==> config.mk <==
export PLATFORM = asap7
export DESIGN_NAME = debam_product_accumulator
export DESIGN_NICKNAME = d
export VERILOG_FILES = /design/src/rtl/debam_pkg.sv /design/src/rtl/debam_sat_add.sv /design/src/rtl/debam_product_accumulator.sv
export SDC_FILE = /design/constraint.sdc
export NUM_CORES = 1
export LEC_CHECK = 0
export ABC_CLOCK_PERIOD_IN_PS = 800
export BUFFER_PORTS_ARGS = -buffer_cell BUFx2_ASAP7_75t_R
export CAP_MARGIN = 20
export CORE_MARGIN = 1
export CORE_UTILIZATION = 50
export CORNER = BC
export DETAILED_ROUTE_END_ITERATION = 8
export GPL_ROUTABILITY_DRIVEN = 0
export GPL_TIMING_DRIVEN = 0
export PLACE_DENSITY = 0.67
export SETUP_SLACK_MARGIN = 30.0
export SLEW_MARGIN = 20
export SYNTH_ARGS = -nofsm -noshare
export SYNTH_HDL_FRONTEND = slang
export SYNTH_SLANG_ARGS = --single-unit
==> constraint.sdc <==
# times in ps, capacitances in fF
create_clock -name CLK -period 800 [get_ports CLK]
set_input_delay 120 -clock CLK [delete_from_list [all_inputs] [get_ports CLK]]
set_output_delay 120 -clock CLK [all_outputs]
set_load 2 [all_outputs]
==> src/rtl/debam_pkg.sv <==
// Shared definitions for the DeBAM product accumulator: the controller state
// encoding, the term-count width helper and the parameter legality rules.
package debam_pkg;

    // ACCUM collects terms; HOLD presents a finished frame until it drains.
    typedef enum logic [0:0] {
        ACCUM = 1'b0,
        HOLD  = 1'b1
    } state_e;

    // The count must reach MAX_TERMS itself, so it needs one bit more than
    // $clog2 alone provides for exact powers of two.
    function automatic int count_w(input int max_terms);
        return $clog2(max_terms) + 1;
    endfunction

    // The accumulator must be able to hold at least one full product.
    function automatic bit acc_w_legal(input int n, input int acc_w);
        return acc_w >= 2 * n;
    endfunction

    // A frame always contains at least one term.
    function automatic bit max_terms_legal(input int max_terms);
        return max_terms >= 1;
    endfunction

endpackage

==> src/rtl/debam_sat_add.sv <==
// Unsigned saturating adder: a carry out of the top bit clamps the result to
// all ones and raises sat for the same cycle.
module debam_sat_add #(
    parameter int W = 24
) (
    input  logic [W-1:0] a,
    input  logic [W-1:0] b,
    output logic [W-1:0] sum,
    output logic         sat
);

    logic [W:0] full;

    // One bit wider than the operands so the carry is observable.
    always_comb begin
        full = {1'b0, a} + {1'b0, b};
        sat  = full[W];
        sum  = full[W] ? {W{1'b1}} : full[W-1:0];
    end

endmodule

==> src/rtl/debam_product_accumulator.sv <==
// Frame-based MAC accumulator placed directly after the DeBAM multiplier.
// Products arrive one per accepted beat, are summed with saturation, and the
// finished frame (sum, term count, sticky overflow) is presented on a
// one-entry registered output.
//
// Handshake: a beat is transferred on a rising edge where IN_VALID and
// IN_READY are both high; a result is transferred where OUT_VALID and
// OUT_READY are both high. Payloads are only sampled on a transfer, and a
// valid without ready changes nothing. IN_READY is combinational from the
// state and OUT_READY so a draining result can be replaced in the same cycle.
module debam_product_accumulator
    import debam_pkg::*;
#(
    parameter int N         = 8,
    parameter int ACC_W     = 24,
    parameter int MAX_TERMS = 256
) (
    input  logic                           CLK,
    input  logic                           RST,
    input  logic                           IN_VALID,
    output logic                           IN_READY,
    input  logic [2*N-1:0]                 PRODUCT,
    input  logic                           IN_LAST,
    output logic                           OUT_VALID,
    input  logic                           OUT_READY,
    output logic [ACC_W-1:0]               ACC_OUT,
    output logic [count_w(MAX_TERMS)-1:0]  TERM_COUNT,
    output logic                           OVERFLOW
);

    localparam int CW = count_w(MAX_TERMS);

    if (!acc_w_legal(N, ACC_W)) begin : g_bad_acc_w
        $error("debam_product_accumulator: ACC_W must be at least 2*N");
    end
    if (!max_terms_legal(MAX_TERMS)) begin : g_bad_max_terms
        $error("debam_product_accumulator: MAX_TERMS must be at least 1");
    end

    state_e          state;
    logic [ACC_W-1:0] acc;
    logic [CW-1:0]    count;
    logic             ovf;

    logic             accept;
    logic             frame_end;
    logic [ACC_W-1:0] product_ext;
    logic [ACC_W-1:0] sum;
    logic             sat;
    logic [CW-1:0]    next_count;

    // Ready whenever collecting, or when the held result drains this cycle.
    assign IN_READY = (state == ACCUM) || ((state == HOLD) && OUT_READY);
    assign accept   = IN_VALID && IN_READY;

    // Internal acc/count/ovf are cleared when a frame closes, so a beat taken
    // while in HOLD naturally starts the next frame from zero.
    assign product_ext = ACC_W'(PRODUCT);
    assign next_count  = count + CW'(1);
    assign frame_end   = IN_LAST || (next_count == CW'(MAX_TERMS));

    debam_sat_add #(
        .W (ACC_W)
    ) u_sat_add (
        .a   (acc),
        .b   (product_ext),
        .sum (sum),
        .sat (sat)
    );

    // Controller, running accumulator and result registers: drain first,
    // then let an accepted beat either extend the frame or close it.
    always_ff @(posedge CLK or posedge RST) begin
        if (RST) begin
            state      <= ACCUM;
            acc        <= '0;
            count      <= '0;
            ovf        <= 1'b0;
            OUT_VALID  <= 1'b0;
            ACC_OUT    <= '0;
            TERM_COUNT <= '0;
            OVERFLOW   <= 1'b0;
        end else begin
            if ((state == HOLD) && OUT_READY) begin
                OUT_VALID <= 1'b0;
                state     <= ACCUM;
            end
            if (accept) begin
                if (frame_end) begin
                    ACC_OUT    <= sum;
                    TERM_COUNT <= next_count;
                    OVERFLOW   <= ovf | sat;
                    OUT_VALID  <= 1'b1;
                    state      <= HOLD;
                    acc        <= '0;
                    count      <= '0;
                    ovf        <= 1'b0;
                end else begin
                    acc   <= sum;
                    count <= next_count;
                    ovf   <= ovf | sat;
                end
            end
        end
    end

endmodule

; ---- After elaboration in Yosys (flattened, before gate mapping)
; Cells that the tools add are included.
[word_totals]
rom_bits = 0
latchBits = 0
ram_bits = 0
ff_bits = 70
out_inout_bits = 36
mem_count = 0
word_cells = 28
inputBits = 21
[classes]
n_shift = 0
addsub = 2
n_eq_ne = 1
mul = 0
bitwise_logic = 2
reduce_logical = 5
muxes = 10
n_lt_le_gt_ge = 0
n_div = 0
[ops]
columns = op, count
row1 = 24-bit 2-to-1 mux, 2
row2 = 24-bit by 16-bit adder with 25-bit output, 1
row3 = 9-bit by 1-bit adder with 9-bit output (second input constant), 1
row4 = 9-bit equality test (second input constant), 1
row5 = 9-bit 2-to-1 mux, 1
row6 = 1-bit 2-to-1 mux, 7
row7 = 1-bit logical AND, 2
row8 = 1-bit logical OR, 2
row9 = 2-bit AND reduction, 1
row10 = 1-bit inverter, 1
row11 = 1-bit OR, 1

; ---- Logic depth before layout (Yosys ltp)
; Gate-level depths: netlist of the first run.
[depth]
ltp_word = 5
ltp_mapped = 12
depth_no_buf = 10

; ---- By module
; From an unflattened synthesis of the first run, not the netlist that was laid out.
[hier_totals]
cells_unflattened = 592
area_unflattened_um2 = 78.018
[modules_own_cells]
columns = mod, area_per_inst_um2, n_inst, seq_area_each_um2, cells_each
row1 = debam_product_accumulator, 48.828, 1, 26.536, 340
row2 = debam_sat_add, 29.189, 1, 0.000, 252

; ---- Least setup slack after synthesis of the first run
; No wires, ideal clock.
[synth_path]
kind = input -> register
from = in PRODUCT[0]
to = reg acc[14]
n_path_buf = 2
setup_ps = 6.0
setup_slack_ps = 440.1
cell_stages = 12
required_ps = 794.0
arrival_ps = 353.9
cell_sequence = INVx1 OR2x2 FAx1 MAJx2 OA211x2 OA211x2 OA211x2 OA21x2 BUFx3 BUFx2 AND2x2 OR4x1
[synth_via]
elab_chain_cells = 3
[synth_rtl]
columns = element, line_no
row1 = from (decl), debam_product_accumulator.sv:22  ; input logic [2*N-1:0] PRODUCT,
row2 = 24-bit by 16-bit adder with 25-bit output, debam_sat_add.sv:16  ; full = {1'b0, a} + {1'b0, b};
row3 = 24-bit 2-to-1 mux, debam_sat_add.sv:18  ; sum = full[W] ? {W{1'b1}} : full[W-1:0];
row4 = 24-bit 2-to-1 mux, debam_product_accumulator.sv:89  ; if (frame_end) begin
row5 = to (signal assigned), debam_product_accumulator.sv:99  ; acc <= sum;
row6 = to (decl), debam_product_accumulator.sv:41  ; logic [ACC_W-1:0] acc;
; No other way between the ends.
; A chain may end at the register's enable or synchronous reset.

; ---- Final worst setup path of the first run
; Ends and elaborated chain as after synthesis.

==> summary.txt, run 1 <==
Status
  • Status: complete, no violations

Logic synthesis
  • Main area contributors after synthesis: DFFASRHQNx1 (37%), OA21x2 (7.0%), XNOR2x2 (6.5%), AO21x1 (6.2%), AND2x2 (4.4%)
  • Avg Cell Area, Syn: 0.136 um^2
  • Most common cell in the netlist: DFFASRHQNx1
  • Post-synth top area cell: DFFASRHQNx1
  • Synth cell count leaders: DFFASRHQNx1 (70), INVx1 (69), AO21x1 (51)
  • Asr flop ratio synth: 100%
  • Cell variety after synth: 42
  • Main synth FF type: DFFASRHQNx1
  • Yosys warning count: 1
  • Netlist Area Pre-Place: 71.5 um^2
  • FF+latch count, synth: 70
  • Synthesized netlist cell count: 526
  • Post-synth top area share: 37.1%
  • Post-synthesis sequential area ratio: 37.1%

Route
  • Final Routed Wirelength: 1490 um
  • Router iterations before antenna repair: 4
  • Residual DRC: 0
  • DR WL M3: 761 um
  • Routed vias: 5308
  • Via density: 7.04
  • WL M2: 560 um
  • WL M4: 132 um
  • Post-DRT Antenna Nets: 0
  • Routed WL per cell: 1.98 um
  • DRT iter0 DRCs: 126

Power
  • Static Leak: 46.5 nW
  • Combinational power share: 53.2%
  • Design Power: 0.591 mW
  • Power Internal: 0.370 mW
  • Seq pwr share: 29.8%
  • IR drop worst, VDD: 0.00229 V
  • P_sw: 0.221 mW
  • Clk pwr share: 16.9%
  • Pwr per Cell Area: 7070 nW/um^2
  • Switching Share: 37.4%

Cells and area
  • Share of cells above drive strength 1: 41.2%
  • Post-Layout Cell Count: 754
  • Area Growth Syn to Fin: 16.8%
  • Ant diodes: 0
  • Final nets: 685

STA
  • Unrepaired setup endpoints after global routing: false
  • Relative slew slack: 70.6%
  • Setup violators final: 0
  • FMAX: 2820 MHz
  • Slew @ Worst Pin: 94.1 ps
  • Fin Setup TNS: 0 ps
  • Min Clock Period, post-route: 354 ps
  • Max Slew Vio Count: 0
  • Final hold violations: 0
  • Final worst path period share: 44.3%
  • Setup Skew: 4.33 ps

Clock network
  • CTS max path bufs: 2
  • Post-CTS Resized: 0
  • CTS tree: built
  • CTS root buf: BUFx4
  • Post-CTS Setup Bufs: 0
  • H-tree depth: 3
  • Worst skew pair latency: 50 ps
  • Reg clk slew, reported paths: 20 ps
  • Clk sinks: 70
  • CTS buffer count: 9
  • Cts hold-fix bufs: 0

Die
  • Die X: 14.0 um
  • Core area: 138 um^2
  • Core Rows: 43
  • Starting density of the core: 51.8%
  • Overall die area: 195 um^2
  • Top Ports: 57
  • Die height: 14.0 um

GRT
  • Number of global-route vias before repair: 4883
  • First-pass GRT wire length: 2400 um
  • GR Overflow Total: 0
  • Largest net degree at the start of global routing: 26
  • GRT Total Usage: 9.74%

Setup path
  • Req. time, crit path: 842 ps
  • Largest delay contributor family on the critical path: compound AO/OA/AOI/OAI gates
  • Reg-to-Reg End: acc[14]$_DFFE_PP0P_
  • Cells on worst reg2reg path: 11
  • Startpoint Class: input port
  • Worst EP arrival: 397 ps
  • Most used cell, CP: OA211x2
  • Crit-path cells: BUFx2 -> INVx1 -> OR2x2 -> FAx1 -> MAJx2 -> OA211x2 -> OA211x2 -> OA211x2 -> OA21x2 -> BUFx3 -> BUFx2 -> AND2x2 -> OR4x1
  • Max FO, Critical Path: 10
  • Crit-path slowest cell: OA211x2
  • Critical path's largest stage delay: 28 ps
  • Setup CP Type: input port to register
  • Setup crit end kind: register
  • R2r setup slk: 478 ps
  • Worst setup startpoint: PRODUCT[0]
  • Critical path buffer and inverter count: 4
  • Reg-to-reg startpoint: acc[0]$_DFFE_PP0P_

Placement
  • Detailed placement HPWL: 1150 um
  • Port bufs: 55
  • Placed Instances: 738

Run
  • Max-Cap Viols: 0

Min path
  • Min-Delay Path Class: register to register
  • Hold Crit Endpoint: TERM_COUNT[5]$_DFFE_PP0P_
  • Hold depth: 1
  • HP Start: TERM_COUNT[5]$_DFFE_PP0P_
-- sequential cells by signal, indices dropped and copies added (netlist names) --
register    cells
acc            24
OVERFLOW        1
OUT_VALID       1
ovf             1
ACC_OUT        24
TERM_COUNT      9
count           9
state           1
-- kinds of logic after synthesis --
group / count (synthesis) / synth area share [%]
other: 1 / 0.0612
adders and majority gates: 8 / 1.57
buffers and inverters: 99 / 7.67
DFF: 70 / 37.1
xor gates and xnor gates: 39 / 8.75
and+or+nand+nor: 132 / 17.0
AOI/OAI and AO/OA: 177 / 27.8
-- cell type report --
| cell class | count | area, um^2 |
|---|---|---|
| Tie cell | 70 | 3.06 |
| Fill cell | 755 | 54.4 |
| Clock inverter | 5 | 0.481 |
| Tap cell | 86 | 2.51 |
| Sequential cell | 70 | 26.5 |
| Multi-Input combinational cell | 356 | 39.4 |
| Inverter | 69 | 3.03 |
| Clock buffer | 11 | 1.33 |
| Buffer | 30 | 2.46 |
| Timing Repair Buffer | 57 | 4.65 |
-- placed cells by master, fill, tap and decap left out, types with 2 or more instances in the layout --
master / count
DFFASRHQNx1: 70
AOI22x1: 2
TIEHIx1: 70
NOR3x1: 3
AOI211x1: 2
BUFx16f: 2
OA21x2: 49
BUFx3: 6
AO32x1: 5
AO221x1: 3
AND3x1: 13
OAI22x1: 7
NOR2x1: 13
AO211x2: 2
XNOR2x2: 29
XOR2x2: 10
INVx1: 68
BUFx6f: 2
MAJx2: 7
OAI21x1: 13
AO21x1: 51
OR3x1: 27
OR2x2: 14
AND4x1: 4
AOI21x1: 10
NAND2x1: 11
OA211x2: 13
OA31x2: 4
BUFx2: 76
INVx4: 2
AO22x1: 13
OR4x1: 5
AND2x2: 36
INVx5: 3
BUFx4: 9
-- worst max path at each step --
stage                                      to  depth (start not counted)
after floorplan           acc[14]$_DFFE_PP0P_                         12
after global placement    acc[14]$_DFFE_PP0P_                         13
after detailed placement  acc[15]$_DFFE_PP0P_                         13
after CTS                 acc[14]$_DFFE_PP0P_                         13
after global routing      acc[14]$_DFFE_PP0P_                         13
final                     acc[14]$_DFFE_PP0P_                         13
-- power groups by stage --
stage	Combinational (mW)	Sequential (mW)	Clock, mW
3_3_place_gp	0.310	0.180	0
2_1_floorplan	0.262	0.178	0
3_5_place_dp	0.313	0.180	0
4_1_cts	0.315	0.176	0.101
5_1_grt	0.328	0.178	0.106
6_report	0.314	0.176	0.100
-- routing by layer --
metal | vias up | global-route usage, % | share of wire [%]
M2 | 2996 | 22.0 | 38
M3 | 273 | 20.1 | 51
M6 | 0 | 0 | 0
M1 | 1998 | - | -
M5 | 0 | 2.66 | 2.5
M7 | - | 0 | 0
M4 | 41 | 2.68 | 8.8
-- per-stage QoR --
| stage | utilization [%] | cell area (um^2) | setup WS [ps] | hold slack (ps) |
|---|---|---|---|---|
| 6_report | 60.5 | 83.5 | 446 | 38.1 |
| 5_1_grt | 60.5 | 83.5 | 443 | 39.9 |
| 4_1_cts | 60.5 | 83.5 | 449 | 38.3 |
| 3_5_place_dp | 59.2 | 81.7 | 399 | 38.2 |
| 3_3_place_gp | 58.8 | 81.0 | 401 | 37.9 |
| 2_1_floorplan | - | 74.5 | 440 | 36.9 |
-- worst reg2reg max path, delay by kind of cell (launching register included) --
kind / cells / stage delay, ps
AOI/OAI and AO/OA: 4 / 97
and+or+nand+nor: 3 / 70
adders and majority gates: 2 / 47
DFF: 1 / 56
buffers and inverters: 2 / 46
Note: power is estimated with default switching activity, not from simulation.
==> inputs of run 2 (changes only) <==
--- a/config.mk
+++ b/config.mk
@@ -5,7 +5,7 @@
 export SDC_FILE = /design/constraint.sdc
 export NUM_CORES = 1
 export LEC_CHECK = 0
-export ABC_CLOCK_PERIOD_IN_PS = 800
+export ABC_CLOCK_PERIOD_IN_PS = 356
 export BUFFER_PORTS_ARGS = -buffer_cell BUFx2_ASAP7_75t_R
 export CAP_MARGIN = 20
 export CORE_MARGIN = 1
==> constraint.sdc (replaced) <==
# times in ps, capacitances in fF
create_clock -name CLK -period 356 [get_ports CLK]
set_input_delay 53.4 -clock CLK [delete_from_list [all_inputs] [get_ports CLK]]
set_output_delay 53.4 -clock CLK [all_outputs]
set_load 2 [all_outputs]
==> run 2 against run 1 <==
Wire length up 0.13%. Design area is 0.21% higher. Critical path depth shrank 2. Highest routed layer unchanged. Sequential power rose by 130%. Global-route usage unchanged. Critical path type is now register to register. Clock skew about the same. Cell count up 0.27%. Non-clock buffer count rose by 2.
==> summary.txt, run 2 (synthesis results as in run 1) <==
Route
  • Post-DRT Antenna Nets: 0
  • Via density: 7.01
  • Residual DRC: 0
  • Router iterations before antenna repair: 3
  • Routed vias: 5303
  • DRT iter0 DRCs: 94
  • Final Routed Wirelength: 1500 um
  • Routed WL per cell: 1.98 um

Setup path
  • Worst EP arrival: 358 ps
  • Crit-path cells: OR2x2 -> FAx1 -> MAJx2 -> OA211x2 -> OA211x2 -> OA211x2 -> OA21x2 -> BUFx3 -> BUFx2 -> AND2x2 -> OR4x1
  • Crit-path slowest cell: DFFASRHQNx1
  • Setup CP Type: register to register
  • Setup crit end kind: register
  • Max FO, Critical Path: 10
  • Req. time, crit path: 399 ps
  • Startpoint Class: register
  • Critical path's largest stage delay: 51 ps
  • Most used cell, CP: OA211x2

Clock network
  • Clk sinks: 70
  • CTS buffer count: 9
  • CTS max path bufs: 2
  • Worst skew pair latency: 50 ps
  • CTS root buf: BUFx4
  • Post-CTS Resized: 0
  • CTS tree: built
  • Reg clk slew, reported paths: 19 ps
  • H-tree depth: 3

Placement
  • Port bufs: 55
  • Placed Instances: 738
  • Detailed placement HPWL: 1150 um

STA
  • Unrepaired setup endpoints after global routing: false
  • Final hold violations: 0
  • Fin Setup TNS: 0 ps
  • FMAX: 3180 MHz
  • Final worst path period share: 88.4%
  • Max Slew Vio Count: 0
  • Relative slew slack: 70.7%
  • Setup Skew: 4.34 ps
  • Slew @ Worst Pin: 93.9 ps
  • Setup violators final: 0
  • Min Clock Period, post-route: 315 ps
  • Hold_ws: 19.1 ps

Cells and area
  • Post-Layout Cell Count: 756
  • Commonest non-fill, non-tap cell in the layout: BUFx2
  • Final nets: 687
  • Fillers: 753
  • Register Area: 26.5 um^2
  • Largest regs: ACC_OUT (24), acc (24)
  • Most frequent cells in the layout: BUFx2 (76), DFFASRHQNx1 (70), TIEHIx1 (70)
  • Ant diodes: 0
  • Share of cells above drive strength 1: 41.3%
  • Footprint of the multi-input gates: 39.4 um^2
  • Area Growth Syn to Fin: 17.0%

GRT
  • First-pass GRT wire length: 2400 um
  • GR Overflow Total: 0
  • Largest net degree at the start of global routing: 26
  • GRT Total Usage: 9.74%
  • Number of global-route vias before repair: 4883

Run
  • Max-Cap Viols: 0

Die
  • Top Ports: 57
  • Starting density of the core: 51.8%
  • Overall die area: 195 um^2
  • Die X: 14.0 um
  • Die height: 14.0 um
  • Core area: 138 um^2
  • Core Rows: 43

Power
  • Static Leak: 46.7 nW
  • Design Power: 1.33 mW
  • Pwr per Cell Area: 15900 nW/um^2
  • IR drop worst, VDD: 0.00512 V

Status
  • Status: complete, no violations

Min path
  • Min-Delay Path Class: input port to async pin
[run 2: layer usage]
metal | wire length, um | track usage (%) | vias up
M4 | 134 | 2.68 | 43
M5 | 38 | 2.66 | 0
M6 | 0 | 0 | 0
M7 | 0 | 0 | -
M1 | - | - | 2002
M2 | 560 | 22.0 | 2988
M3 | 761 | 20.1 | 270
[run 2: final cells by class]
class	instances	share of cell area [%]
tap	86	3.00
tie	70	3.66
clock buffer	11	1.59
multi-input combinational	356	47.1
sequential	70	31.7
buffer	30	2.94
inverter	69	3.62
clock inverter	5	0.575
timing repair buffer	59	5.77
[run 2: worst paths after layout]
check | start | to | slack (ps) | cells after the start
max reg2reg | acc[0]$_DFFE_PP0P_ | acc[14]$_DFFE_PP0P_ | 41 | 11
min | RST | ACC_OUT[2]$_DFFE_PP0P_ | 19 | 2
max | acc[0]$_DFFE_PP0P_ | acc[14]$_DFFE_PP0P_ | 41 | 11
min in group CLK | OUT_READY | OUT_VALID$_DFF_PP0_ | 19 | 3
min reg2reg | TERM_COUNT[5]$_DFFE_PP0P_ | TERM_COUNT[5]$_DFFE_PP0P_ | 38 | 1
max in group asynchronous | RST | ACC_OUT[22]$_DFFE_PP0P_ | 275 | 3
[run 2: metrics by stage]
| stage | setup WS, ps | instance area [um^2] | utilization (%) |
|---|---|---|---|
| after CTS | 37.7 | 83.5 | 60.5 |
| after global routing | 34.8 | 83.7 | 60.7 |
| after detailed placement | 21.5 | 81.7 | 59.2 |
| final | 41.3 | 83.7 | 60.7 |
| after global placement | 23.6 | 81.0 | 58.8 |
| after floorplan | 62.7 | 74.5 | - |
[run 2: critical path, delay by kind of cell (launching register included)]
family / cells / cell delay, ps
and+or+nand+nor: 3 / 67
adders and majority gates: 2 / 47
buffers and inverters: 2 / 44
AOI/OAI and AO/OA: 4 / 96
DFF: 1 / 51
[run 2: repair_timing]
action | in CTS | in global routing
setup endpoints to repair | 0 | 2
setup buffers | 0 | 2
hold buffers | 0 | 0
[run 2: power by group]
part           internal [mW]  total (mW)  switching (mW)  leakage, nW
Clock                  0.102       0.224           0.122         1.44
Sequential             0.350       0.396          0.0454         7.79
Combinational          0.380       0.709           0.329         37.4
Total                  0.833        1.33           0.496         46.7
==> inputs of run 3 (changes only) <==
--- a/config.mk
+++ b/config.mk
@@ -15,6 +15,7 @@
 export GPL_ROUTABILITY_DRIVEN = 0
 export GPL_TIMING_DRIVEN = 0
 export PLACE_DENSITY = 0.67
+export RECOVER_POWER = 50
 export SETUP_SLACK_MARGIN = 30.0
 export SLEW_MARGIN = 20
 export SYNTH_ARGS = -nofsm -noshare
==> run 3 against run 2 <==
Clock power is essentially flat. Largest cell class unchanged. Global-route usage unchanged. Non-clock buffer count stayed put. Via count barely moved. First-iteration DRC count grew 9.6%. Maximum frequency about the same. Clock-buffer cell count unchanged.
==> summary.txt, run 3 (synthesis results as in run 1) <==
Route
  • Final Routed Wirelength: 1500 um
  • Post-DRT Antenna Nets: 0
  • WL M4: 132 um
  • DRT iter0 DRCs: 103
  • Routed WL per cell: 1.98 um
  • Routed vias: 5302
  • WL M2: 564 um
  • Residual DRC: 0
  • DR WL M3: 763 um
  • Via density: 7.01
  • Router iterations before antenna repair: 4

Placement
  • Pre-CTS setup slack: 21.5 ps
  • Detailed placement HPWL: 1150 um
  • Port bufs: 55
  • DP Area: 81.7 um^2

Die
  • Core Rows: 43
  • Die X: 14.0 um
  • Die height: 14.0 um
  • Top Ports: 57
  • Core area: 138 um^2
  • Overall die area: 195 um^2
  • Starting density of the core: 51.8%

STA
  • Relative slew slack: 53.6%
  • Setup violators final: 0
  • Setup Skew: 4.43 ps
  • Slew @ Worst Pin: 148 ps
  • FMAX: 3180 MHz
  • PnR worst setup slack: 41.3 ps
  • Max Slew Vio Count: 0
  • Fin Setup TNS: 0 ps
  • Final hold violations: 0
  • Min Clock Period, post-route: 315 ps
  • Final worst path period share: 88.4%
  • Unrepaired setup endpoints after global routing: false

Clock network
  • CTS buffer count: 9
  • Clk sinks: 70
  • H-tree depth: 3
  • CTS tree: built
  • Post-CTS Resized: 0
  • Worst skew pair latency: 50 ps
  • Reg clk slew, reported paths: 19 ps
  • CTS root buf: BUFx4
  • CTS max path bufs: 2

Cells and area
  • Most frequent cells in the layout: BUFx2 (78), DFFASRHQNx1 (70), TIEHIx1 (70)
  • Final nets: 687
  • Ant diodes: 0
  • Area Growth Syn to Fin: 16.3%
  • Share of cells above drive strength 1: 41.2%
  • Final Instance Area: 83.2 um^2
  • Largest regs: ACC_OUT (24), acc (24)
  • Commonest non-fill, non-tap cell in the layout: BUFx2

Status
  • Status: complete, no violations

Setup path
  • Worst EP arrival: 358 ps
  • Req. time, crit path: 399 ps
  • Max FO, Critical Path: 10
  • Setup crit end kind: register
  • Startpoint Class: register
  • Setup CP Type: register to register

GRT
  • First-pass GRT wire length: 2400 um
  • Number of global-route vias before repair: 4883
  • GR Overflow Total: 0
  • Largest net degree at the start of global routing: 26
  • GRT Total Usage: 9.74%

Power
  • IR drop worst, VDD: 0.00511 V
  • Static Leak: 46.1 nW
  • Pwr per Cell Area: 16000 nW/um^2

Run
  • Max-Cap Viols: 0

Min path
  • Min-Delay Path Class: input port to register
-- run 3: where the power goes --
group	switching (mW)	leakage, nW	internal, mW
combinational	0.329	36.9	0.378
clock	0.123	1.44	0.102
sequential	0.0454	7.79	0.350
-- run 3: critical path: stages (launching register included) --
cell and delay (ps):
DFFASRHQNx1 51, OR2x2 21, FAx1 19, MAJx2 28, OA211x2 24, OA211x2 24, OA211x2 28, OA21x2 19
BUFx3 17, BUFx2 27, AND2x2 22, OR4x1 23
-- run 3: path summary, 6_finish.rpt --
path                       cells past startpoint                        end  slack, ps                      start
max                                           11        acc[14]$_DFFE_PP0P_         41         acc[0]$_DFFE_PP0P_
min                                            3        OUT_VALID$_DFF_PP0_         19                  OUT_READY
max reg2reg                                   11        acc[14]$_DFFE_PP0P_         41         acc[0]$_DFFE_PP0P_
min reg2reg                                    1  TERM_COUNT[5]$_DFFE_PP0P_         38  TERM_COUNT[5]$_DFFE_PP0P_
max in group asynchronous                      3    ACC_OUT[22]$_DFFE_PP0P_        226                        RST
min in group asynchronous                      2     ACC_OUT[2]$_DFFE_PP0P_         36                        RST
-- run 3: area by class of cell --
type / count / area [um^2]
Fill cell: 756 / 54.8
Multi-Input combinational cell: 356 / 39.4
Sequential cell: 70 / 26.5
Timing Repair Buffer: 59 / 4.33
Tie cell: 70 / 3.06
Inverter: 69 / 3.02
Tap cell: 86 / 2.51
Buffer: 30 / 2.46
Clock buffer: 11 / 1.33
Clock inverter: 5 / 0.481
-- run 3: timing repair --
item | 4_1_cts | 5_1_grt
setup buffers | 0 | 2
setup endpoints to repair | 0 | 2
hold buffers | 0 | 0
endpoints found under the hold margin | 0 | 0
-- run 3: stage by stage --
stage | power (mW) | utilization, % | instances | hold WS, ps
after floorplan | 0.990 | - | 595 | 36.9
after global placement | 1.10 | 58.8 | 736 | 37.9
after detailed placement | 1.11 | 59.2 | 738 | 38.2
after CTS | 1.33 | 60.5 | 754 | 17.9
after global routing | 1.37 | 60.3 | 756 | 16.5
final | 1.33 | 60.3 | 756 | 19.3
-- run 3: layer usage --
metal	vias to the layer above	part of all wire, %	track usage, %
M3	271	51	20.1
M1	2002	-	-
M7	-	0	0
M4	46	8.8	2.68
M2	2983	38	22.0
M6	0	0	0
M5	0	2.6	2.66
